<file path="config.mk">
export PLATFORM = asap7
export DESIGN_NAME = mrd_fsm
export DESIGN_NICKNAME = d
export VERILOG_FILES = /design/src/rtl/z80_bus_pkg.sv /design/src/rtl/mrd_fsm.sv
export SDC_FILE = /design/constraint.sdc
export NUM_CORES = 1
export LEC_CHECK = 0
export BUFFER_PORTS_ARGS = -buffer_cell BUFx2_ASAP7_75t_R
export CAP_MARGIN = 30
export CORE_AREA = 0.5 0.5 4.6 4.8
export CORNER = TC
export DETAILED_ROUTE_END_ITERATION = 8
export DIE_AREA = 0 0 5.1 5.3
export SYNTH_ARGS = -nofsm -noshare
export SYNTH_HDL_FRONTEND = slang
export SYNTH_SLANG_ARGS = --single-unit
</file>
<file path="constraint.sdc">
# times in ps, capacitances in fF
create_clock -name clk -period 170 [get_ports clk]
set_input_delay 34 -clock clk [delete_from_list [all_inputs] [get_ports clk]]
set_output_delay 34 -clock clk [all_outputs]
set_load 0.5 [all_outputs]
</file>
<file path="src/rtl/z80_bus_pkg.sv">
// Shared bus-cycle definitions for the Z80 bus-interface state machines.
// No logic and no latency: only types and constants.
// No backpressure: every sibling FSM imports these definitions unchanged.
package z80_bus_pkg;

    // Bus-cycle phases shared by the opcode-fetch, memory and I/O FSMs.
    typedef enum logic [2:0] {
        IDLE = 3'd0,
        T1   = 3'd1,
        T2   = 3'd2,
        TW   = 3'd3,
        T3   = 3'd4
    } bus_state_e;

    // Active-low strobe levels.
    localparam logic ASSERT_L   = 1'b0;
    localparam logic DEASSERT_L = 1'b1;

endpackage

</file>
<file path="src/rtl/mrd_fsm.sv">
// Memory-read bus-cycle controller: sequences T1, T2, optional TW and T3, driving MREQ/RD.
// Latency: strobes go low the cycle after MRD_start is sampled high; 3 clocks plus one per wait.
// Backpressure: WAIT_L low in T2/TW holds the cycle in TW; MRD_start is ignored mid-cycle.
module mrd_fsm
    import z80_bus_pkg::*;
(
    input  logic clk,
    input  logic rst_L,
    input  logic MRD_start,
    input  logic WAIT_L,
    output logic MRD_MREQ_L,
    output logic MRD_RD_L
);

    bus_state_e state;
    bus_state_e state_nxt;

    // State register; reset aborts any cycle in progress immediately.
    always_ff @(posedge clk or negedge rst_L) begin
        if (!rst_L) begin
            state <= IDLE;
        end else begin
            state <= state_nxt;
        end
    end

    // Next-state logic; unreachable encodings fall back to IDLE.
    always_comb begin
        state_nxt = IDLE;
        case (state)
            IDLE:    state_nxt = MRD_start ? T1 : IDLE;
            T1:      state_nxt = T2;
            T2:      state_nxt = WAIT_L ? T3 : TW;
            TW:      state_nxt = WAIT_L ? T3 : TW;
            T3:      state_nxt = MRD_start ? T1 : IDLE;
            default: state_nxt = IDLE;
        endcase
    end

    // Moore output decode: both strobes asserted for every phase of the cycle.
    always_comb begin
        MRD_MREQ_L = DEASSERT_L;
        MRD_RD_L   = DEASSERT_L;
        case (state)
            T1, T2, TW, T3: begin
                MRD_MREQ_L = ASSERT_L;
                MRD_RD_L   = ASSERT_L;
            end
            default: begin
                MRD_MREQ_L = DEASSERT_L;
                MRD_RD_L   = DEASSERT_L;
            end
        endcase
    end

    // A read strobe without a memory request would select nothing on the bus.
    a_rd_implies_mreq: assert property (@(posedge clk) disable iff (!rst_L)
        (MRD_RD_L == ASSERT_L) |-> (MRD_MREQ_L == ASSERT_L));

    // Both strobes must be released whenever no cycle is in progress.
    a_idle_released: assert property (@(posedge clk) disable iff (!rst_L)
        (state == IDLE) |-> (MRD_MREQ_L == DEASSERT_L && MRD_RD_L == DEASSERT_L));

endmodule

</file>
==> Word-level counts from Yosys, hierarchy flattened <==
Index checks and enable logic that the tools add are counted.
{ "op_classes": {"eq_ne": 4, "mux": 4, "reduce_logical": 4} }
{ "op_table": {"columns": ["operator", "count"], "rows": [
  ["one-hot mux 3 bit (3 select lines)", 1],
  ["equality test 3 x 2 -> 1 bit, second input constant", 2],
  ["OR reduction 2 bit", 2],
  ["OR reduction 4 bit", 1],
  ["equality test 3 x 1 -> 1 bit, second input constant", 1],
  ["equality test 3 bit, second input constant", 1],
  ["logical NOT 3 bit", 1],
  ["2-to-1 mux 3 bit", 1],
  ["2-to-1 mux 1 bit", 2]
]} }
{ "totals": {"register_bits": 3, "in_bits": 4, "output_inout_bits": 2, "elab_cells": 13} }

==> Depth between registers and ports, before layout <==
Gate-level depths: netlist of run 1.
{ "logic_depth": {"ltp_word": 3, "depth_mapped": 3, "ltp_nobuf": 2} }

==> Least setup slack after synthesis of run 1 <==
No wires, ideal clock.
{ "synth_path": {"path_type": "flip-flop to output port", "from": "register state[1]", "to": "output port MRD_RD_L", "arrival_time_ps": 140.6, "required_time_ps": 136.0, "path_slack_ps": -4.6, "stages_incl_launch_ff": 4, "path_buffers": 1, "path_cell_list": "DFFASRHQNx1 -> NAND2x2 -> XOR2x2 -> BUFx2"} }
{ "synth_between": {"elab_chain_cells": 3, "elab_cells_between_ends": 6, "cone_classes": "4 x eq/ne; 1 x mux; 1 x reduce/logical"} }
{ "synth_lines": {"columns": ["element", "line", "text"], "rows": [
  ["start, declared", "mrd_fsm.sv:15", "bus_state_e state;"],
  ["start signal, assigned", "mrd_fsm.sv:23", "state <= state_nxt;"],
  ["equality test 3 bit (tied with other cells)", null, null],
  ["OR reduction 4 bit *", null, null],
  ["2-to-1 mux 1 bit *", null, null],
  ["end, declared", "mrd_fsm.sv:12", "output logic MRD_RD_L"]
]} }
Every way passes the cells marked *; elsewhere a longest branch is shown, timed or not.

==> Final worst setup path of run 1 <==
{ "layout_path": {"from": "register state[0]", "to": "output port MRD_RD_L"} }
{ "layout_between": {"elab_chain_cells": 3, "elab_cells_between_ends": 6, "cone_classes": "4 x eq/ne; 1 x mux; 1 x reduce/logical"} }
{ "layout_lines": {"columns": ["element", "line", "text"], "rows": [
  ["equality test 3 bit (tied with other cells)", "mrd_fsm.sv:44", "case (state)"],
  ["OR reduction 4 bit *", "mrd_fsm.sv:44", null],
  ["2-to-1 mux 1 bit *", "mrd_fsm.sv:44", null]
]} }
Marks and branches as above.

==> results.ini, run 1 <==
[timing]
tightest_slew_ps=39.0
setup_ws_ps=-34.0
fin_worst_skew_ps=1.32
maxSlewViolCount=0
finalSetupViolations=2
relSlewSlack=0.878
fin_crit_sh=1.20
hold_viol=0
period_needed_ps=204
fmax_ghz=4.90
rsz0062_at_grt=true

[floorplan]
start_util=0.125
ios=6
dieArea_um2=27.0
core_region_area_um2=16.4
rows=15
die_y_um=5.30
die_width_um=5.10

[grt]
grt_pass1_vias=183
grt_max_degree=5
grt_overflow=0
use_m3=0.0367
track_usage=0.0255
gr-usage-m4=0.0389
grt_pass1_wl_um=71
busiest_layer=M2
grt_util_m2=0.0458

[placed_design]
port_buffers=5
dp_cells=51
routabilityCongestion=0.472
dp_hpwl_um=27.1

[clock_tree]
cts_tree=built
cts_root_buf=BUFx2
cts_sinks=3
clk_path_buf_depth=2
cts_buffers=3
ctsHtreeMaxLevel=1
clk_pin_slew_ps=10
clk_latency_ps=34

[synth]
async_reset_ff_frac=1.00
synth_warnings=1
yosysUniqueCellTypes=10
ys_ff_latch=3
ys.flop_type=DFFASRHQNx1
yosys.area.top_type=DFFASRHQNx1
synth.area.top_cells=DFFASRHQNx1 55%, XOR2x2 7.8%, NAND2x2 7.1%, AO32x1 5.7%, OA211x2 5.7%
seq_area_frac_synth=0.553
yosys-top-cells-count=3 x DFFASRHQNx1, 2 x INVx1
avgSynthCellArea_um2=0.158
syn_inst=13
synth.most_common_cell=DFFASRHQNx1
netlist_area_um2=2.06
synth_top_area_share=0.553

[status]
status=finished with violations
violations=negative setup slack

[worst_setup_path]
slowest_delay_ps=67
cp-start-kind=flop
cp.required_ps=136
critPathArrivalTime_ps=170
worst-path-max-fanout=2
worstSetupPathType=flop to primary output
cpMaxStageDelayCell=DFFASRHQNx1
crit_chain=NAND2x2 > XOR2x2 > BUFx3
endpoint_kind=primary output

[drt]
ant_nets=0
first_pass_iters=1
num_vias=164
drtIter0Drc=0
wl_per_cell_um=0.667
drc=0
wl_um=38
via_per_inst=2.88

[finish]
final_nets=32
largest_register=state
multiInputGateArea_um2=0.714
final_util=0.243
seq_area_um2=1.14
antenna_cells=0
largest_register_ffs=3
drive_above_1_share=0.630
instances_no_fill=57
reg_top3=state (3)
n_fill_cell=96
syn2layout_area_growth_pct=93.6

[pwr]
powerDensity_nw_per_um2=36200
ir_drop_mv=6.44
fin_total_pwr_mw=0.144
power.leakage_nw=2.19

[flow_run]
cap_viol_max_count=0

[hold_path]
hold_path.class=input port to async pin

-- what timing repair did --
| item | 4_1_cts | 5_1_grt |
|---|---|---|
| setup buffers | 1 | 2 |
| gates resized for setup | 2 | 1 |
| endpoints found under the hold margin | 3 | 0 |
| hold buffers | 1 | 0 |
| pin swaps | 2 | 2 |
| setup endpoints to repair | 2 | 4 |
-- worst max-delay path, delay by kind of cell (launching register included) --
family	cells	cell delay [ps]
buf+inv	1	18
flops	1	67
xor+xnor	1	30
simple gates	1	21
-- per-stage QoR --
stage | setup TNS [ps] | cell area [um2] | setup WS (ps) | hold slack, ps
finish | -67.9 | 3.98 | -34.0 | 5.77
global route | -80.0 | 3.98 | -40.1 | 5.88
CTS | -68.8 | 3.97 | -34.4 | 5.82
detailed placement | 0 | 3.48 | 2.69 | 27.8
global placement | 0 | 3.48 | 3.17 | 27.7
floorplan | -4.63 | 2.14 | -4.63 | 12.8
-- where the power goes --
group | leakage, nW | switching, mW | internal [mW] | total, mW
Combinational | 1.43 | 0.0222 | 0.0459 | 0.0681
Sequential | 0.496 | 0.00911 | 0.0326 | 0.0417
Clock | 0.273 | 0.0109 | 0.0234 | 0.0344
-- final timing paths --
kind / startpoint / slack (ps) / endpoint / cells past startpoint
hold / removal: rst_L / 6 / state[1] / 2
setup / recovery: state[0] / -34 / MRD_RD_L / 3
min in group clk: WAIT_L / 21 / state[2] / 2
setup reg to reg: state[1] / 18 / state[0] / 3
hold reg to reg: state[2] / 87 / state[2] / 2
max in group asynchronous: rst_L / 150 / state[0] / 2
-- cell usage in the layout (no fill, tap or decap) --
master,count
BUFx3,5
BUFx2,8
NOR2x1,1
DFFASRHQNx1,3
AO32x1,1
NAND2x2,1
OA211x2,1
INVx2,1
TIEHIx1,3
XOR2x2,1
INVx1,1
AND3x1,1
-- cells by family after synthesis --
kind of cell | Yosys count | share of synthesized area
other cells | 1 | 0.0213
compound gates | 2 | 0.113
buf+inv | 3 | 0.0780
xor+xnor | 1 | 0.0780
flops | 3 | 0.553
simple gates | 3 | 0.156
-- routing by layer --
metal  share of wire  wire (um)
M7                 0          0
M6                 0          0
M5             0.026          1
M4              0.16          6
M3              0.47         18
M2              0.32         12
-- final cells by class --
type	instances	share of cell area
multi-input combinational	6	0.179
timing repair buffer	9	0.183
tap	30	0.220
sequential	3	0.286
inverter	2	0.0256
tie	3	0.0330
clock buffer	4	0.0733
No activity file was read; power rests on OpenSTA's default activity.
==> inputs of run 2 (changes only) <==
==> constraint.sdc (replaced) <==
# times in ps, capacitances in fF
create_clock -name clk -period 210 [get_ports clk]
set_input_delay 42 -clock clk [delete_from_list [all_inputs] [get_ports clk]]
set_output_delay 42 -clock clk [all_outputs]
set_load 0.5 [all_outputs]
==> results.ini, run 2 (same netlist as run 1, synthesis figures left out) <==
[pwr]
power.leakage_nw=2.01
powerDensity_nw_per_um2=29100
ir_drop_mv=5.44

[floorplan]
die_width_um=5.10
dieArea_um2=27.0
die_y_um=5.30
start_util=0.125
ios=6
rows=15
core_region_area_um2=16.4

[worst_setup_path]
r2r_slack_ps=42
critPathArrivalTime_ps=169
worstSetupPathType=flop to primary output
timing.rr.end=state[0]
crit_path_end=MRD_MREQ_L
rr_worst_depth=4
r2r_start=state[1]
worst-path-max-fanout=2
cp.required_ps=168
startpoint=state[0]
cp-start-kind=flop
endpoint_kind=primary output

[timing]
relSlewSlack=0.875
fmax_ghz=4.73
fin_worst_skew_ps=1.44
fin_crit_sh=1.01
maxSlewViolCount=0
rsz0062_at_grt=true
tightest_slew_ps=39.9
hold_viol=0
setup_ws_ps=-1.34
finalSetupViolations=2
period_needed_ps=211
finalSetupTns_ps=-2.68

[grt]
grt_max_degree=5
grt_pass1_wl_um=57
track_usage=0.0225
grt_pass1_vias=157
grt_overflow=0

[clock_tree]
ctsHtreeMaxLevel=1
cts_sinks=3
clk_path_buf_depth=2
cts_buffers=3
clk_latency_ps=34
cts_root_buf=BUFx2
cts_tree=built
clk_pin_slew_ps=10

[finish]
reg_top3=state (3)
largest_register_ffs=3
fin_area_um2=3.88
syn2layout_area_growth_pct=88.6
final_cell_mix=8 x BUFx2, 4 x BUFx3, 3 x DFFASRHQNx1, 3 x TIEHIx1, 2 x INVx1
drive_above_1_share=0.577
final_nets=31
largest_register=state
n_fill_cell=84
antenna_cells=0
layout_commonest_cell=BUFx2

[drt]
first_pass_iters=2
via_per_inst=2.71
wl_per_cell_um=0.571
drtIter0Drc=1
drc=0
wl_m4_um=3
top_layer=M5
wl_um=32
ant_nets=0
m2_length_um=8
num_vias=152
dr_wl_m3_um=16

[placed_design]
dpl_cell_area_um2=3.40
routabilityCongestion=0.472
port_buffers=5
dp_hpwl_um=26.7
pre_cts_slack_ps=34.7

[flow_run]
cap_viol_max_count=0

[status]
status=finished with violations
violations=negative setup slack

[hold_path]
hold_path.class=input port to async pin

-- run 2: cell types whose count changed in the layout (fill, tap and decap cells not counted) --
cell   before  now
BUFx3       5    4
INVx1       1    2
INVx2       1    0
-- run 2: repair_timing --
action / in CTS / in global routing
setup buffers: 1 / 0
hold endpoints to repair: 3 / 0
cloned: 0 / 0
gates resized for setup: 2 / 0
setup endpoints to repair: 2 / 2
hold buffers: 1 / 0
pin swaps: 2 / 1
-- run 2: layout make-up --
class | instances | area (um2) | share of cell area
flip-flops and latches | 3 | 1.14 | 0.293
well taps | 30 | 0.875 | 0.226
multi-input cells | 6 | 0.714 | 0.184
repair buffers | 8 | 0.642 | 0.165
clock buffers | 4 | 0.292 | 0.0752
tie cells | 3 | 0.131 | 0.0338
inverters | 2 | 0.0875 | 0.0226
-- run 2: how the worst min path moves through the flow --
stage | startpoint | endpoint | cells past startpoint
detailed placement | rst_L | state[1] | 1
global placement | rst_L | state[1] | 1
CTS | rst_L | state[1] | 2
finish | rst_L | state[1] | 2
global route | rst_L | state[1] | 2
floorplan | rst_L | state[0] | 0
-- run 2: critical path, stage by stage, from the launching register on --
cell	delay, ps
DFFASRHQNx1	67
NAND2x2	20
XOR2x2	30
BUFx3	18
-- run 2: layer usage --
| layer | up-vias | track usage |
|---|---|---|
| M7 | - | 0 |
| M4 | 3 | 0.0159 |
| M5 | 0 | 0.0383 |
| M1 | 63 | - |
| M6 | 0 | 0 |
| M3 | 8 | 0.0306 |
| M2 | 78 | 0.0309 |
-- run 2: metrics by stage --
stage	util	cells	hold slack (ps)	total power [mW]
6_report	0.236	56	13.9	0.113
5_1_grt	0.236	56	12.5	0.117
4_1_cts	0.236	56	13.5	0.114
3_5_place_dp	0.207	50	35.7	0.0776
3_3_place_gp	0.207	50	35.6	0.0772
2_1_floorplan	-	15	20.8	0.0641
-- run 2: report_power, final --
group	switching (mW)	internal (mW)
sequential	0.00818	0.0264
clock	0.00844	0.0189
combinational	0.0156	0.0352
